This design was run with modified .lib files in place of the original ASAP7 PDK's. Gate delays, capacitances and power were changed (see the excerpt below), so these are not the results of the original ASAP7. The PDK's .lef, .gds and wire RC files are unchanged.

[config.mk]
export PLATFORM = asap7
export DESIGN_NAME = layer_serializer
export DESIGN_NICKNAME = d
export VERILOG_FILES = /design/src/rtl/sr_pkg.sv /design/src/rtl/stream_pos_counter.sv /design/src/rtl/layer_serializer.sv
export SDC_FILE = /design/constraint.sdc
export NUM_CORES = 1
export LEC_CHECK = 0
export ABC_AREA = 1
export BUFFER_PORTS_ARGS = -buffer_cell BUFx2_ASAP7_75t_R
export CAP_MARGIN = 40
export CORE_MARGIN = 1.5
export CORE_UTILIZATION = 24
export CORNER = WC
export CTS_CLUSTER_SIZE = 40
export DETAILED_ROUTE_END_ITERATION = 16
export PLACE_DENSITY = 0.48
export SLEW_MARGIN = 20
export SYNTH_ARGS = -nofsm -noshare
export SYNTH_HDL_FRONTEND = slang
export SYNTH_HIERARCHICAL = 1
export SYNTH_MINIMUM_KEEP_SIZE = 0
export SYNTH_SLANG_ARGS = --single-unit
export WC_NLDM_LIB_FILES = /design/modified/asap7sc7p5t_AO_RVT_SS_nldm_211120.lib /design/modified/asap7sc7p5t_INVBUF_RVT_SS_nldm_220122.lib /design/modified/asap7sc7p5t_OA_RVT_SS_nldm_211120.lib /design/modified/asap7sc7p5t_SIMPLE_RVT_SS_nldm_211120.lib /design/modified/asap7sc7p5t_SEQ_RVT_SS_nldm_220123.lib
[constraint.sdc]
# times in ps, capacitances in fF
create_clock -name clock -period 620 [get_ports clock]
set_input_delay 93 -clock clock [delete_from_list [all_inputs] [get_ports clock]]
set_output_delay 93 -clock clock [all_outputs]
set_load 2 [all_outputs]
[src/rtl/sr_pkg.sv]
// Shared definitions for the layer serializer: byte width, FSM state encoding and a
// width helper used to size counters.
package sr_pkg;

    localparam int unsigned BYTE_W = 8;

    typedef enum logic [1:0] {
        S_IDLE  = 2'd0,
        S_SHIFT = 2'd1,
        S_PAD   = 2'd2
    } sr_state_e;

    // Bits needed to hold values 0..n-1; never returns less than 1.
    function automatic int unsigned sr_clog2(input int unsigned n);
        int unsigned w;
        w = 1;
        while ((32'd1 << w) < n) begin
            w = w + 1;
        end
        return w;
    endfunction

endpackage

[src/rtl/stream_pos_counter.sv]
// Column/row position tracker for a raster byte stream. Decodes row and frame ends for both
// the current position and the position after this cycle's increment.
module stream_pos_counter
    import sr_pkg::*;
#(
    parameter int unsigned ROW_LENGTH = 28,
    parameter int unsigned NUM_ROWS   = 28,
    localparam int unsigned COL_W     = sr_clog2(ROW_LENGTH),
    localparam int unsigned ROW_W     = sr_clog2(NUM_ROWS)
) (
    input  logic             clock,
    input  logic             reset,
    input  logic             inc,
    output logic [COL_W-1:0] col,
    output logic [ROW_W-1:0] row,
    output logic             row_last,
    output logic             frame_last,
    output logic             row_last_nxt,
    output logic             frame_last_nxt
);

    localparam logic [COL_W-1:0] COL_MAX = COL_W'(ROW_LENGTH - 1);
    localparam logic [ROW_W-1:0] ROW_MAX = ROW_W'(NUM_ROWS - 1);

    logic [COL_W-1:0] col_q, col_d;
    logic [ROW_W-1:0] row_q, row_d;

    always_comb begin
        row_last   = (col_q == COL_MAX);
        frame_last = row_last && (row_q == ROW_MAX);
        col_d      = col_q;
        row_d      = row_q;
        if (inc) begin
            if (row_last) begin
                col_d = '0;
                row_d = frame_last ? '0 : row_q + 1'b1;
            end else begin
                col_d = col_q + 1'b1;
            end
        end
        // Lookahead lets a caller register flags for the byte it is about to present.
        row_last_nxt   = (col_d == COL_MAX);
        frame_last_nxt = row_last_nxt && (row_d == ROW_MAX);
    end

    always_ff @(posedge clock or posedge reset) begin
        if (reset) begin
            col_q <= '0;
            row_q <= '0;
        end else begin
            col_q <= col_d;
            row_q <= row_d;
        end
    end

    assign col = col_q;
    assign row = row_q;

endmodule

[src/rtl/layer_serializer.sv]
// Parallel-in/serial-out byte streamer with row/frame end flags for a line-buffer input.
// Define LAYER_SER_PAD_EN to append PAD_WIDTH zero bytes after every row.
module layer_serializer
    import sr_pkg::*;
#(
    parameter int unsigned NUM_WORDS  = 4,
    parameter int unsigned ROW_LENGTH = 28,
    parameter int unsigned NUM_ROWS   = 28,
    parameter int unsigned PAD_WIDTH  = 1
) (
    input  logic                          clock,
    input  logic                          reset,
    input  logic [BYTE_W*NUM_WORDS-1:0]   p_in,
    input  logic                          p_in_valid,
    output logic                          p_in_ready,
    output logic [BYTE_W-1:0]             shift_out,
    output logic                          shift_out_valid,
    input  logic                          shift_out_ready,
    output logic                          row_end,
    output logic                          frame_end
);

    localparam int unsigned VEC_W  = BYTE_W * NUM_WORDS;
    localparam int unsigned WORD_W = sr_clog2(NUM_WORDS);
    localparam int unsigned COL_W  = sr_clog2(ROW_LENGTH);
    localparam int unsigned ROW_W  = sr_clog2(NUM_ROWS);
    localparam logic [WORD_W-1:0] WORD_MAX = WORD_W'(NUM_WORDS - 1);

    sr_state_e         state_q, state_d;
    logic [BYTE_W-1:0] shift_q, shift_d;
    logic [VEC_W-1:0]  rest_q, rest_d;
    logic [WORD_W-1:0] word_q, word_d;
    logic              valid_q, valid_d;
    logic              row_end_q, row_end_d;
    logic              frame_end_q, frame_end_d;

    logic              accept;
    logic              last_word;
    logic              take;
    logic              adv;
    logic              cnt_inc;
    logic [COL_W-1:0]  col;
    logic [ROW_W-1:0]  row;
    logic              row_last;
    logic              frame_last;
    logic              row_last_nxt;
    logic              frame_last_nxt;
    logic              unused_pos;

`ifdef LAYER_SER_PAD_EN
    localparam int unsigned PAD_W = sr_clog2(PAD_WIDTH);
    localparam logic [PAD_W-1:0] PAD_MAX = PAD_W'(PAD_WIDTH - 1);

    logic [PAD_W-1:0] pad_q, pad_d;
    logic [PAD_W-1:0] pad_inc;

    assign pad_inc    = pad_q + 1'b1;
    assign unused_pos = ^{col, row_last_nxt, frame_last_nxt};
`else
    assign unused_pos = ^{col, row, row_last, frame_last, PAD_WIDTH};
`endif

    assign accept    = valid_q & shift_out_ready;
    assign last_word = (word_q == WORD_MAX);
    // Position advances only on accepted data bytes, never on pad bytes.
    assign cnt_inc   = accept & (state_q == S_SHIFT);

    stream_pos_counter #(
        .ROW_LENGTH (ROW_LENGTH),
        .NUM_ROWS   (NUM_ROWS)
    ) u_pos (
        .clock          (clock),
        .reset          (reset),
        .inc            (cnt_inc),
        .col            (col),
        .row            (row),
        .row_last       (row_last),
        .frame_last     (frame_last),
        .row_last_nxt   (row_last_nxt),
        .frame_last_nxt (frame_last_nxt)
    );

    always_comb begin
        state_d     = state_q;
        shift_d     = shift_q;
        rest_d      = rest_q;
        word_d      = word_q;
        valid_d     = valid_q;
        row_end_d   = row_end_q;
        frame_end_d = frame_end_q;
        p_in_ready  = 1'b0;
        take        = 1'b0;
        adv         = 1'b0;
`ifdef LAYER_SER_PAD_EN
        pad_d       = pad_q;
`endif

        case (state_q)
            S_IDLE: begin
                p_in_ready = 1'b1;
                take       = p_in_valid;
            end
            S_SHIFT: begin
                if (accept) begin
`ifdef LAYER_SER_PAD_EN
                    if (row_last) begin
                        state_d     = S_PAD;
                        pad_d       = '0;
                        shift_d     = '0;
                        row_end_d   = (PAD_MAX == '0);
                        frame_end_d = (PAD_MAX == '0) && frame_last;
                    end else
`endif
                    if (last_word) begin
                        p_in_ready = 1'b1;
                        take       = p_in_valid;
                        if (!p_in_valid) begin
                            valid_d = 1'b0;
                            state_d = S_IDLE;
                        end
                    end else begin
                        adv = 1'b1;
                    end
                end
            end
`ifdef LAYER_SER_PAD_EN
            S_PAD: begin
                if (accept) begin
                    if (pad_q == PAD_MAX) begin
                        // No reload from pad: the next load waits for IDLE.
                        if (last_word) begin
                            valid_d = 1'b0;
                            state_d = S_IDLE;
                        end else begin
                            adv = 1'b1;
                        end
                    end else begin
                        pad_d       = pad_inc;
                        row_end_d   = (pad_inc == PAD_MAX);
                        frame_end_d = (pad_inc == PAD_MAX) && (row == '0);
                    end
                end
            end
`endif
            default: begin
                state_d = S_IDLE;
            end
        endcase

        if (take || adv) begin
            state_d = S_SHIFT;
            valid_d = 1'b1;
`ifdef LAYER_SER_PAD_EN
            row_end_d   = 1'b0;
            frame_end_d = 1'b0;
`else
            row_end_d   = row_last_nxt;
            frame_end_d = frame_last_nxt;
`endif
        end
        if (take) begin
            shift_d = p_in[BYTE_W-1:0];
            rest_d  = p_in >> BYTE_W;
            word_d  = '0;
        end
        if (adv) begin
            shift_d = rest_q[BYTE_W-1:0];
            rest_d  = rest_q >> BYTE_W;
            word_d  = word_q + 1'b1;
        end
    end

    always_ff @(posedge clock or posedge reset) begin
        if (reset) begin
            state_q     <= S_IDLE;
            shift_q     <= '0;
            rest_q      <= '0;
            word_q      <= '0;
            valid_q     <= 1'b0;
            row_end_q   <= 1'b0;
            frame_end_q <= 1'b0;
        end else begin
            state_q     <= state_d;
            shift_q     <= shift_d;
            rest_q      <= rest_d;
            word_q      <= word_d;
            valid_q     <= valid_d;
            row_end_q   <= row_end_d;
            frame_end_q <= frame_end_d;
        end
    end

`ifdef LAYER_SER_PAD_EN
    always_ff @(posedge clock or posedge reset) begin
        if (reset) begin
            pad_q <= '0;
        end else begin
            pad_q <= pad_d;
        end
    end
`endif

    assign shift_out       = shift_q;
    assign shift_out_valid = valid_q;
    assign row_end         = row_end_q;
    assign frame_end       = frame_end_q;

endmodule

[asap7_excerpts/config.mk]
# From asap7/config.mk (excerpt)
# The design's config.mk overrides what is set with ?=.
export DONT_USE_CELLS          = *x1p*_ASAP7* *xp*_ASAP7*
export DONT_USE_CELLS          += SDF* ICG*
export PLACE_DENSITY ?= 0.60
export MIN_ROUTING_LAYER       ?= M2
export MIN_CLK_ROUTING_LAYER   ?= M4
export MAX_ROUTING_LAYER       ?= M7
[asap7_excerpts/tech.lef]
# From asap7/lef/asap7_tech_1x_201209.lef (excerpt)
LAYER M1
  TYPE ROUTING ;
  DIRECTION VERTICAL ;
  PITCH 0.036 ;
  WIDTH 0.018 ;
END M1
LAYER M2
  TYPE ROUTING ;
  DIRECTION HORIZONTAL ;
  WIDTH 0.018 ;
  PITCH 0.045 0.036 ;
END M2
LAYER M3
  TYPE ROUTING ;
  DIRECTION VERTICAL ;
  PITCH 0.036 ;
  WIDTH 0.018 ;
END M3
LAYER M4
  TYPE ROUTING ;
  DIRECTION HORIZONTAL ;
  PITCH 0.048 ;
  WIDTH 0.024 ;
END M4
LAYER M5
  TYPE ROUTING ;
  DIRECTION VERTICAL ;
  PITCH 0.048 ;
  WIDTH 0.024 ;
END M5
LAYER M6
  TYPE ROUTING ;
  DIRECTION HORIZONTAL ;
  PITCH 0.064 ;
  WIDTH 0.032 ;
END M6
LAYER M7
  TYPE ROUTING ;
  DIRECTION VERTICAL ;
  PITCH 0.064 ;
  WIDTH 0.032 ;
  TYPE ROUTING ;
  DIRECTION VERTICAL ;
END M7
# From asap7/lef/asap7sc7p5t_28_R_1x_220121a.lef (excerpt)
SITE asap7sc7p5t
  CLASS CORE ;
  SIZE 0.054 BY 0.270 ;
END asap7sc7p5t
[asap7_excerpts/setRC.tcl]
# From asap7/setRC.tcl (excerpt)
# kohm/um and fF/um, for estimates until the routed wires are extracted.
set_layer_rc -layer M2 -resistance 4.62311E-02 -capacitance 1.84542E-01
set_layer_rc -layer M3 -resistance 3.63251E-02 -capacitance 1.53955E-01
set_layer_rc -layer M4 -resistance 2.03083E-02 -capacitance 1.89434E-01
set_layer_rc -layer M5 -resistance 1.93005E-02 -capacitance 1.71593E-01
set_layer_rc -layer M6 -resistance 1.18619E-02 -capacitance 1.76146E-01
set_layer_rc -layer M7 -resistance 1.25311E-02 -capacitance 1.47030E-01
set_wire_rc -signal -resistance 3.23151E-02 -capacitance 1.73323E-01
set_wire_rc -clock -resistance 5.13971E-02 -capacitance 1.44549E-01
[asap7_excerpts/modified/cells.lib]
/* Modified .lib (not the original ASAP7 values) */
/* An excerpt, not the whole library; the values are the modified ones that the flow read. Cells:
   for some kinds of gate, the type with the most total area after synthesis of the first run. It
   also covers part of the worst setup path after synthesis of the first run. Some of that path's
   arcs have their delay table, with only the index points near the path's slews and loads. The
   other tables are samples, cut to their first index points. Units and nominal conditions, the same
   in each file, are given once. Everything else is left out. */
/* /design/modified/asap7sc7p5t_AO_RVT_SS_nldm_211120.lib (modified) */
library (asap7sc7p5t_AO_RVT_SS_nldm_211120) {
  delay_model : table_lookup;
  capacitive_load_unit (1,ff);
  leakage_power_unit : "1pW";
  time_unit : "1ps";
  voltage_unit : "1V";
  nom_voltage : 0.63;
  lu_table_template (delay_template_7x7_x1) {
    variable_1 : input_net_transition;
    variable_2 : total_output_net_capacitance;
  }
  cell (AOI21x1_ASAP7_75t_R) {
    area : 0.11664;
    leakage_power () {
      value : 2568.45;
    }
    pin (Y) {
      direction : output;
      function : "(!A1 * !B) + (!A2 * !B)";
      timing () {
        related_pin : "A1";
        timing_sense : negative_unate;
        timing_type : combinational;
        cell_rise (delay_template_7x7_x1) {
          index_1 ("5, 10");
          index_2 ("0.36, 0.72");
          values ( \
            "18.1872, 21.8991", \
            "19.9824, 23.7213" \
          );
        }
      }
    }
    pin (A1) {
      direction : input;
      capacitance : 0.854443;
      rise_capacitance : 0.847272;
      fall_capacitance : 0.854443;
    }
    pin (A2) {
      direction : input;
      capacitance : 0.734842;
      rise_capacitance : 0.734842;
      fall_capacitance : 0.732975;
    }
    pin (B) {
      direction : input;
      capacitance : 0.88507;
      rise_capacitance : 0.88507;
      fall_capacitance : 0.883319;
    }
  }
}
/* /design/modified/asap7sc7p5t_INVBUF_RVT_SS_nldm_220122.lib (modified) */
library (asap7sc7p5t_INVBUF_RVT_SS_nldm_211120) {
  lu_table_template (delay_template_7x7_x1) {
    variable_1 : input_net_transition;
    variable_2 : total_output_net_capacitance;
  }
  power_lut_template (power_template_7x7_x1) {
    variable_1 : input_transition_time;
    variable_2 : total_output_net_capacitance;
  }
  cell (BUFx12f_ASAP7_75t_R) {
    area : 0.26244;
    leakage_power () {
      value : 9165.47;
    }
    pin (Y) {
      direction : output;
      function : "A";
      timing () {
        related_pin : "A";
        timing_sense : positive_unate;
        timing_type : combinational;
        cell_rise (delay_template_7x7_x1) {
          index_1 ("5, 10");
          index_2 ("5.76, 11.52");
          values ( \
            "31.3772, 37.2835", \
            "34.2314, 40.1394" \
          );
        }
      }
    }
    pin (A) {
      direction : input;
      capacitance : 1.84942;
      rise_capacitance : 1.84942;
      fall_capacitance : 1.8486;
    }
  }
  cell (INVx1_ASAP7_75t_R) {
    area : 0.04374;
    leakage_power () {
      value : 975.878;
    }
    pin (Y) {
      direction : output;
      function : "!A";
      timing () {
        related_pin : "A";
        timing_sense : negative_unate;
        timing_type : combinational;
        cell_fall (delay_template_7x7_x1) {
          index_1 ("40, 80, 160");
          index_2 ("1.44, 2.88, 5.76");
          values ( \
            "36.2416, 49.1633, 70.6437", \
            "49.6725, 67.8028, 94.4698", \
            "67.5595, 92.5423, 130.395" \
          );
        }
      }
      internal_power () {
        related_pin : "A";
        rise_power (power_template_7x7_x1) {
          index_1 ("5, 10");
          index_2 ("0.72, 1.44");
          values ( \
            "0.0814966, 0.0827547", \
            "0.079167, 0.0809602" \
          );
        }
      }
    }
    pin (A) {
      direction : input;
      capacitance : 0.671369;
      rise_capacitance : 0.671369;
      fall_capacitance : 0.67061;
    }
  }
}
/* /design/modified/asap7sc7p5t_OA_RVT_SS_nldm_211120.lib (modified) */
library (asap7sc7p5t_OA_RVT_SS_nldm_211120) {
  lu_table_template (delay_template_7x7_x1) {
    variable_1 : input_net_transition;
    variable_2 : total_output_net_capacitance;
  }
  cell (OAI21x1_ASAP7_75t_R) {
    area : 0.11664;
    leakage_power () {
      value : 2119.22;
    }
    pin (Y) {
      direction : output;
      function : "(!A1 * !A2) + (!B)";
      timing () {
        related_pin : "A1";
        timing_sense : negative_unate;
        timing_type : combinational;
        cell_rise (delay_template_7x7_x1) {
          index_1 ("5, 10");
          index_2 ("0.72, 1.44");
          values ( \
            "19.6457, 25.7248", \
            "21.4798, 27.53" \
          );
        }
      }
    }
    pin (A1) {
      direction : input;
      capacitance : 0.853439;
      rise_capacitance : 0.853439;
      fall_capacitance : 0.845338;
    }
    pin (A2) {
      direction : input;
      capacitance : 0.725725;
      rise_capacitance : 0.725725;
      fall_capacitance : 0.724174;
    }
    pin (B) {
      direction : input;
      capacitance : 0.969075;
      rise_capacitance : 0.968311;
      fall_capacitance : 0.969075;
    }
  }
}
/* /design/modified/asap7sc7p5t_SIMPLE_RVT_SS_nldm_211120.lib (modified) */
library (asap7sc7p5t_SIMPLE_RVT_SS_nldm_211120) {
  lu_table_template (delay_template_7x7_x1) {
    variable_1 : input_net_transition;
    variable_2 : total_output_net_capacitance;
  }
  power_lut_template (power_template_7x7_x1) {
    variable_1 : input_transition_time;
    variable_2 : total_output_net_capacitance;
  }
  cell (AND2x2_ASAP7_75t_R) {
    area : 0.08748;
    leakage_power () {
      value : 3139.26;
    }
    pin (Y) {
      direction : output;
      function : "(A * B)";
      timing () {
        related_pin : "A";
        timing_sense : positive_unate;
        timing_type : combinational;
        cell_rise (delay_template_7x7_x1) {
          index_1 ("5, 10");
          index_2 ("1.44, 2.88");
          values ( \
            "37.1144, 44.5562", \
            "38.9847, 46.4229" \
          );
        }
      }
    }
    pin (A) {
      direction : input;
      capacitance : 0.447496;
      rise_capacitance : 0.447496;
      fall_capacitance : 0.437154;
    }
    pin (B) {
      direction : input;
      capacitance : 0.490388;
      rise_capacitance : 0.489888;
      fall_capacitance : 0.490388;
    }
  }
  cell (NAND2x2_ASAP7_75t_R) {
    area : 0.1458;
    leakage_power () {
      value : 2978.09;
    }
    pin (Y) {
      direction : output;
      function : "(!A) + (!B)";
      timing () {
        related_pin : "A";
        timing_sense : negative_unate;
        timing_type : combinational;
        cell_fall (delay_template_7x7_x1) {
          index_1 ("20, 40");
          index_2 ("1.44, 2.88");
          values ( \
            "19.2758, 23.8796", \
            "24.0566, 29.6206" \
          );
        }
      }
    }
    pin (A) {
      direction : input;
      capacitance : 1.89869;
      rise_capacitance : 1.89869;
      fall_capacitance : 1.83415;
    }
    pin (B) {
      direction : input;
      capacitance : 2.02561;
      rise_capacitance : 2.02561;
      fall_capacitance : 2.02316;
    }
  }
  cell (NOR2x1_ASAP7_75t_R) {
    area : 0.08748;
    leakage_power () {
      value : 1122.6;
    }
    pin (Y) {
      direction : output;
      function : "(!A * !B)";
      timing () {
        related_pin : "A";
        timing_sense : negative_unate;
        timing_type : combinational;
        cell_fall (delay_template_7x7_x1) {
          index_1 ("5, 10, 20");
          index_2 ("0.72, 1.44");
          values ( \
            "10.3532, 13.4406", \
            "11.8016, 14.9819", \
            "14.969, 18.1615" \
          );
        }
      }
      internal_power () {
        related_pin : "B";
        rise_power (power_template_7x7_x1) {
          index_1 ("5, 10, 20");
          index_2 ("0.72, 1.44");
          values ( \
            "0.182644, 0.185302", \
            "0.177747, 0.180936", \
            "0.173797, 0.176391" \
          );
        }
      }
    }
    pin (A) {
      direction : input;
      capacitance : 0.770968;
      rise_capacitance : 0.748735;
      fall_capacitance : 0.770968;
    }
    pin (B) {
      direction : input;
      capacitance : 0.783636;
      rise_capacitance : 0.783636;
      fall_capacitance : 0.782223;
    }
  }
  cell (TIEHIx1_ASAP7_75t_R) {
    area : 0.04374;
    leakage_power () {
      value : 0.82382;
    }
    pin (H) {
      direction : output;
      function : "1";
    }
  }
  cell (XOR2x2_ASAP7_75t_R) {
    area : 0.16038;
    leakage_power () {
      value : 3324.45;
    }
    pin (Y) {
      direction : output;
      function : "(A * !B) + (!A * B)";
      timing () {
        related_pin : "A";
        timing_sense : positive_unate;
        timing_type : combinational;
        when : "!B";
        cell_rise (delay_template_7x7_x1) {
          index_1 ("5, 10");
          index_2 ("1.44, 2.88");
          values ( \
            "50.5387, 59.88", \
            "52.7672, 62.0885" \
          );
        }
      }
    }
    pin (A) {
      direction : input;
      capacitance : 0.787947;
      rise_capacitance : 0.728662;
      fall_capacitance : 0.787947;
    }
    pin (B) {
      direction : input;
      capacitance : 0.838075;
      rise_capacitance : 0.838075;
      fall_capacitance : 0.830631;
    }
  }
}
/* /design/modified/asap7sc7p5t_SEQ_RVT_SS_nldm_220123.lib (modified) */
library (asap7sc7p5t_SEQ_RVT_SS_nldm_220123) {
  lu_table_template (delay_template_7x7) {
    variable_1 : input_net_transition;
    variable_2 : total_output_net_capacitance;
  }
  power_lut_template (passive_power_template_7x1) {
    variable_1 : input_transition_time;
  }
  cell (DFFASRHQNx1_ASAP7_75t_R) {
    area : 0.37908;
    leakage_power () {
      value : 3523.86;
    }
    pin (QN) {
      direction : output;
      function : "IQN";
      timing () {
        related_pin : "CLK";
        timing_sense : non_unate;
        timing_type : rising_edge;
        cell_rise (delay_template_7x7) {
          index_1 ("5, 10");
          index_2 ("1.44, 2.88");
          values ( \
            "94.4023, 109.638", \
            "96.5004, 111.731" \
          );
        }
      }
    }
    pin (CLK) {
      direction : input;
      capacitance : 0.516439;
      rise_capacitance : 0.516439;
      fall_capacitance : 0.515741;
      internal_power () {
        when : "(!D * !RESETN * !SETN * !QN)";
        rise_power (passive_power_template_7x1) {
          index_1 ("5, 10, 20");
          values ( \
            "0.180428, 0.179092, 0.176975" \
          );
        }
      }
    }
    pin (D) {
      direction : input;
      capacitance : 0.628095;
      rise_capacitance : 0.628095;
      fall_capacitance : 0.620815;
    }
    pin (RESETN) {
      direction : input;
      capacitance : 0.83779;
      rise_capacitance : 0.83779;
      fall_capacitance : 0.834269;
    }
    pin (SETN) {
      direction : input;
      capacitance : 1.22143;
      rise_capacitance : 1.22143;
      fall_capacitance : 1.22082;
    }
    ff (IQN,IQNN) {
      clear : "!SETN";
      clocked_on : "CLK";
      next_state : "!D";
      preset : "!RESETN";
    }
  }
}
(results with the modified .lib)
Use of the excerpt's cells after synthesis of the first run:

Instances and area
* DFFASRHQNx1: count 47, area 17.817 um^2
* NOR2x1: count 117, area 10.235 um^2
* INVx1: count 66, area 2.887 um^2
* AND2x2: count 26, area 2.274 um^2
* AOI21x1: count 5, area 0.583 um^2
* NAND2x2: count 4, area 0.583 um^2
* BUFx12f: count 2, area 0.525 um^2
* OAI21x1: count 3, area 0.350 um^2
* XOR2x2: count 2, area 0.321 um^2
* TIEHIx1: count 2, area 0.087 um^2
* types not in the excerpt (14): count 92, area 12.801 um^2
* all cells: count 366, area 48.464 um^2

Cell delays on the worst setup path before layout of the first run:

OpenSTA, ideal clock, no wires.

* path type: register to register
* clock arrival at the launching flip-flop: 0.0 ps

Arcs
* DFFASRHQNx1: arc CLK -> QN, transitions rise -> rise, input slew 0.0 ps, fanout 3, output load 2.51 fF, arc delay 103.6 ps, arrival at the output 103.6 ps
* INVx1: arc A -> Y, transitions rise -> fall, input slew 64.3 ps, fanout 2, output load 2.98 fF, arc delay 61.3 ps, arrival at the output 165.0 ps
* NAND2x1: arc B -> Y, transitions fall -> rise, input slew 67.4 ps, fanout 4, output load 2.60 fF, arc delay 61.2 ps, arrival at the output 226.2 ps
* INVx1: arc A -> Y, transitions rise -> fall, input slew 72.9 ps, fanout 2, output load 3.21 fF, arc delay 67.4 ps, arrival at the output 293.6 ps
* INVx3: arc A -> Y, transitions fall -> rise, input slew 73.9 ps, fanout 4, output load 5.18 fF, arc delay 56.6 ps, arrival at the output 350.2 ps
* NOR2x2: arc B -> Y, transitions rise -> fall, input slew 68.2 ps, fanout 3, output load 2.81 fF, arc delay 27.7 ps, arrival at the output 377.9 ps
* INVx2: arc A -> Y, transitions fall -> rise, input slew 36.5 ps, fanout 2, output load 1.80 fF, arc delay 30.7 ps, arrival at the output 408.6 ps
* NOR3x1: arc A -> Y, transitions rise -> fall, input slew 35.4 ps, fanout 2, output load 1.60 fF, arc delay 23.3 ps, arrival at the output 431.9 ps
* NOR2x1: arc B -> Y, transitions fall -> rise, input slew 31.7 ps, fanout 1, output load 1.90 fF, arc delay 23.8 ps, arrival at the output 455.6 ps
* NAND2x2: arc A -> Y, transitions rise -> fall, input slew 32.4 ps, fanout 2, output load 2.67 fF, arc delay 26.7 ps, arrival at the output 482.3 ps
* NOR3x2: arc B -> Y, transitions fall -> rise, input slew 32.5 ps, fanout 2, output load 2.77 fF, arc delay 24.3 ps, arrival at the output 506.6 ps
* NAND2x2: arc B -> Y, transitions rise -> fall, input slew 36.3 ps, fanout 1, output load 1.48 fF, arc delay 22.9 ps, arrival at the output 529.5 ps
* NOR2x2: arc A -> Y, transitions fall -> rise, input slew 24.5 ps, fanout 1, output load 0.75 fF, arc delay 14.3 ps, arrival at the output 543.8 ps
* NOR2x1: arc A -> Y, transitions rise -> fall, input slew 15.1 ps, fanout 1, output load 0.78 fF, arc delay 13.7 ps, arrival at the output 557.5 ps
* NOR2x1: arc B -> Y, transitions fall -> rise, input slew 14.6 ps, fanout 1, output load 0.63 fF, arc delay 12.3 ps, arrival at the output 569.8 ps

* arrival time: 569.8 ps
* data required time: 580.4 ps
* slack: 10.6 ps

(results with the modified .lib)
==> metrics.yaml, run 1 <==
outcome: "finished clean"
postCtsSetupRepairBufs: 0
layout-drive-gt1-share_pct: 27.81
placement_rows: 52
clock_latency_reported_for_the_late_side_of_the_worst_skew_pair_ps: 133
power_density_nw_per_um2: 6498
timing.critical_path.cells: "BUFx3, AOI21x1, INVx1, BUFx2"
ioPinCount: 48
drv_cap: 0
worst_clock_skew_ps: 8.988
syn-cell-area_um2: 48.29
cts-root-buf: "BUFx4"
nature_of_the_critical_path_startpoint: "register"
slowest_delay_ps: 120
dieHeight_um: 17.18
grt_pass1_wl_um: 1379
dieArea_um2: 295.3
yosys_warnings: 33
start_util_pct: 24.31
worst_pin_slew_ps: 200.9
h-tree-depth: 2
insertedDiodeCount: 0
core_area_um2: 198.6
initialDrtViolationCount: 48
setup_total_negative_slack_ps: 0
grt_util_all_layers_pct: 3.554
power.leakage_nw: 482.5
maximum_number_of_pins_on_one_net_before_global_route_repair: 38
path_buf_inv: 3
max_freq_mhz: 1706
dieWidth_um: 17.18
io_buffers: 47
timing.final.max_slew_violations: 0
fin_ws_ps: 33.83
ir_drop_mv: 1.400
holdCritPathClass: "in -> reg"
first_global_vias: 2839
viasPerCell: 5.117
dpl.hpwl_um: 626.2
cp_max_fo: 3
crit_path_kind: "reg -> out"
syn-instance-count: 363
hold_violation_total_from_the_final_report: 0
grt_setup_unrepaired: "false"
worstPathRequired_ps: 527
syn_area_per_cell_um2: 0.1330
routedWlPerCell_um: 1.431
place_worst_setup_slack_ps: 13.44
timing.critical_path.arrival_ps: 493
wl_um: 823
reg2reg_slack_ps: 41
slew-limit-headroom_pct: 37.21
fin_crit_sh_pct: 94.54
worst_path_dominant_cell_family: "buffers and inverters"
vias: 2942
tritoncts.num_buffers: 5
path_clk_slew_ps: 66
drt_pre_antenna_iters: 2
layout.cells.most_common: "NOR2x1"
place_congestion: 0.5143
area_growth_pct: 20.74
crit_path_end_kind: "output port"
route.antenna.remaining_nets: 0
drc: 0
globalRoute.totalOverflow: 0
timing.final.crit_period_ps: 586.2
mostFrequentLayoutCells: "NOR2x1, INVx1, BUFx2"
tritoncts: "done"
clock_sink_count: 47
cell_at_the_slowest_stage_of_the_critical_path: "DFFASRHQNx1"
finish.net_count: 506
cts.path.max_buffers: 2
final-setup-viol-count: 0
[metal layers]
layer	GRT usage, %	vias to the layer above	wire [um]
M1	-	1228	-
M2	8.841	1597	390
M3	6.052	96	345
M4	1.621	21	64
M5	1.012	0	23
M6	0	0	0
M7	0	-	0
[what timing repair did]
action,CTS,global route
hold endpoints to repair,3,6
endpoints found under the setup margin,0,1
gates resized for setup,0,1
hold buffers,2,6
[layout make-up]
cell class                      count  area, um2
Clock buffer                        8      1.006
Sequential cell                    47      17.82
Timing Repair Buffer               69      5.526
Tap cell                          104      3.033
Multi-Input combinational cell    227      25.43
Tie cell                           47      2.056
Fill cell                         929      140.3
Inverter                           73      3.441
[path summary, 6_finish.rpt]
path,startpoint,end,cells past startpoint
worst min register to register,rest_q[16],rest_q[16],3
min in group asynchronous,reset,u_pos/row[3],3
max in group asynchronous,reset,u_pos/col[4],4
worst max register to register,shift_out_valid,frame_end,14
worst max-delay path,shift_out_valid,p_in_ready,4
worst min-delay path,p_in[7],shift_out[7],5
[worst register-to-register path, delay by kind of cell, from the launching register on]
family / cells / stage delay [ps]
buf+inv: 4 / 177
simple gates: 10 / 260
flops: 1 / 114
[through the flow]
stage | hold WS [ps] | cells | util, % | total power, mW | instance area [um2]
3_3_place_gp | 109.8 | 557 | 28.46 | 0.3326 | 56.53
4_1_cts | 0.6303 | 569 | 29.13 | 0.3844 | 57.85
2_1_floorplan | 105.2 | 408 | - | 0.3058 | 50.26
3_5_place_dp | 109.1 | 559 | 28.55 | 0.3338 | 56.70
5_1_grt | 0.04936 | 575 | 29.35 | 0.4002 | 58.31
6_report | 4.421 | 575 | 29.35 | 0.3789 | 58.31
[sequential cells by signal (all words and copies together) (netlist names)]
register	flops
frame_end	1
shift_out	8
shift_out_valid	1
word_q	2
row_end	1
u_pos/row	5
u_pos/col	5
rest_q	24
[power breakdown]
| part | switching, mW | total, mW | internal, mW |
|---|---|---|---|
| sequential | 0.0189 | 0.117 | 0.0975 |
| clock | 0.0248 | 0.0497 | 0.0248 |
| combinational | 0.122 | 0.213 | 0.0907 |
| total | 0.165 | 0.379 | 0.213 |
Note: power is estimated with default switching activity, not from simulation.
==> run 2: changes to the inputs <==
HOLD_SLACK_MARGIN = 8.0   (was unset)
(results with the modified .lib)
==> run 2 against run 1 <==
Against the previous run:
- sequential share of layout area decreased by 0.23 points
- critical path depth unchanged
- via count increased by 0.68%
- die area unchanged
- non-clock buffer count increased by 6
- cell count increased by 1.0%
- combinational power about the same
- register-to-register slack about the same
- critical path type unchanged
- largest power group unchanged
==> metrics.yaml, run 2 (same netlist as run 1, synthesis figures left out) <==
cts.path.max_buffers: 2
cts-root-buf: "BUFx4"
crit_path_end_kind: "output port"
regArea_um2: 17.82
tritoncts: "done"
dieHeight_um: 17.18
cell_at_the_slowest_stage_of_the_critical_path: "DFFASRHQNx1"
core_area_um2: 198.6
gr-max-usage-layer: "M2"
drt_pre_antenna_iters: 2
timing.critical_path.arrival_ps: 494
grt_setup_unrepaired: "false"
grt_use_m4_pct: 1.569
initialDrtViolationCount: 48
ioPinCount: 48
max_flop_register: "rest_q"
multi_input_area_um2: 25.43
nature_of_the_critical_path_startpoint: "register"
drc: 0
worst_pin_slew_ps: 200.9
fin_crit_sh_pct: 94.60
clock_latency_reported_for_the_late_side_of_the_worst_skew_pair_ps: 133
area_growth_pct: 21.65
h-tree-depth: 2
insertedDiodeCount: 0
start_util_pct: 24.31
setup_total_negative_slack_ps: 0
ir_drop_mv: 1.402
grt_pass1_wl_um: 1383
slowest_delay_ps: 120
holdCritPathClass: "in -> reg"
layout-drive-gt1-share_pct: 28.72
timing.final.crit_period_ps: 586.5
outcome: "finished clean"
worst_clock_skew_ps: 9.012
layout.cells.most_common: "NOR2x1"
max_freq_mhz: 1705
first_global_vias: 2902
path_clk_slew_ps: 66
routedWlPerCell_um: 1.417
m2_usage_pct: 8.841
grt_util_all_layers_pct: 3.559
largest_register_ffs: 24
route.antenna.remaining_nets: 0
viasPerCell: 5.098
nFillCells: 931
crit_path_kind: "reg -> out"
mostFrequentLayoutCells: "NOR2x1, INVx1, BUFx2"
hold_violation_total_from_the_final_report: 0
dpl.hpwl_um: 626.2
timing.critical_path.cells: "BUFx3, AOI21x1, INVx1, BUFx2"
final-setup-viol-count: 0
tritoncts.num_buffers: 5
reg2reg_slack_ps: 41
clock_sink_count: 47
cp_max_fo: 3
power.leakage_nw: 487.0
postCtsSetupRepairBufs: 0
slew-limit-headroom_pct: 37.21
finish.net_count: 512
dieArea_um2: 295.3
power_density_nw_per_um2: 6458
globalRoute.totalOverflow: 0
wl_um: 823
drv_cap: 0
grt_util_m3_pct: 6.092
maximum_number_of_pins_on_one_net_before_global_route_repair: 38
vias: 2962
worstPathRequired_ps: 527
dieWidth_um: 17.18
placement_rows: 52
place_congestion: 0.5143
io_buffers: 47
timing.final.max_slew_violations: 0
finalPower_mw: 0.3793
-- run 2: changes by cell type in the layout (fill, tap and decap cells not counted) --
| cell | previous run | this run |
|---|---|---|
| BUFx2 | 55 | 61 |
-- run 2: layout make-up --
type                    count  area share (%)
clock buffers               8           1.713
tie cells                  47           3.500
flip-flops and latches     47           30.33
multi-input cells         227           43.29
well taps                 104           5.163
repair buffers             75           10.15
inverters                  73           5.858
-- run 2: metal layers --
metal  vias up  routed length, um
M2        1607                394
M1        1240                  -
M3          94                346
M7           -                  0
M4          21                 59
M5           0                 23
M6           0                  0
-- run 2: where the power goes --
group	switching, mW	internal [mW]
Clock	0.0248	0.0248
Combinational	0.122	0.0911
Sequential	0.0189	0.0975
-- run 2: path summary, 6_finish.rpt --
path | from | endpoint | cells after the start
max | shift_out_valid | p_in_ready | 4
min | p_in[9] | rest_q[1] | 5
max reg2reg | shift_out_valid | frame_end | 14
min reg2reg | rest_q[16] | rest_q[16] | 3
max in group asynchronous | reset | u_pos/col[4] | 4
min in group asynchronous | reset | u_pos/row[3] | 3
-- run 2: critical path, delay by kind of cell (launching register included) --
kind            cells  cell delay [ps]
buf+inv             3              186
flops               1              120
compound gates      1               54
-- run 2: metrics by stage --
step,utilization (%),instances,area [um2],setup slack [ps],hold WS (ps)
global placement,28.46,557,56.53,25.40,109.8
CTS,29.57,581,58.73,13.22,13.70
global route,29.57,581,58.74,4.790,11.82
detailed placement,28.55,559,56.70,13.44,109.1
finish,29.57,581,58.74,33.49,17.35
floorplan,-,408,50.26,11.59,105.2
-- run 2: what timing repair did --
action                                  in CTS  in global routing
resized for setup                            0                  1
hold buffers                                14                  0
endpoints found under the hold margin       15                  0
endpoints found under the setup margin       0                  1
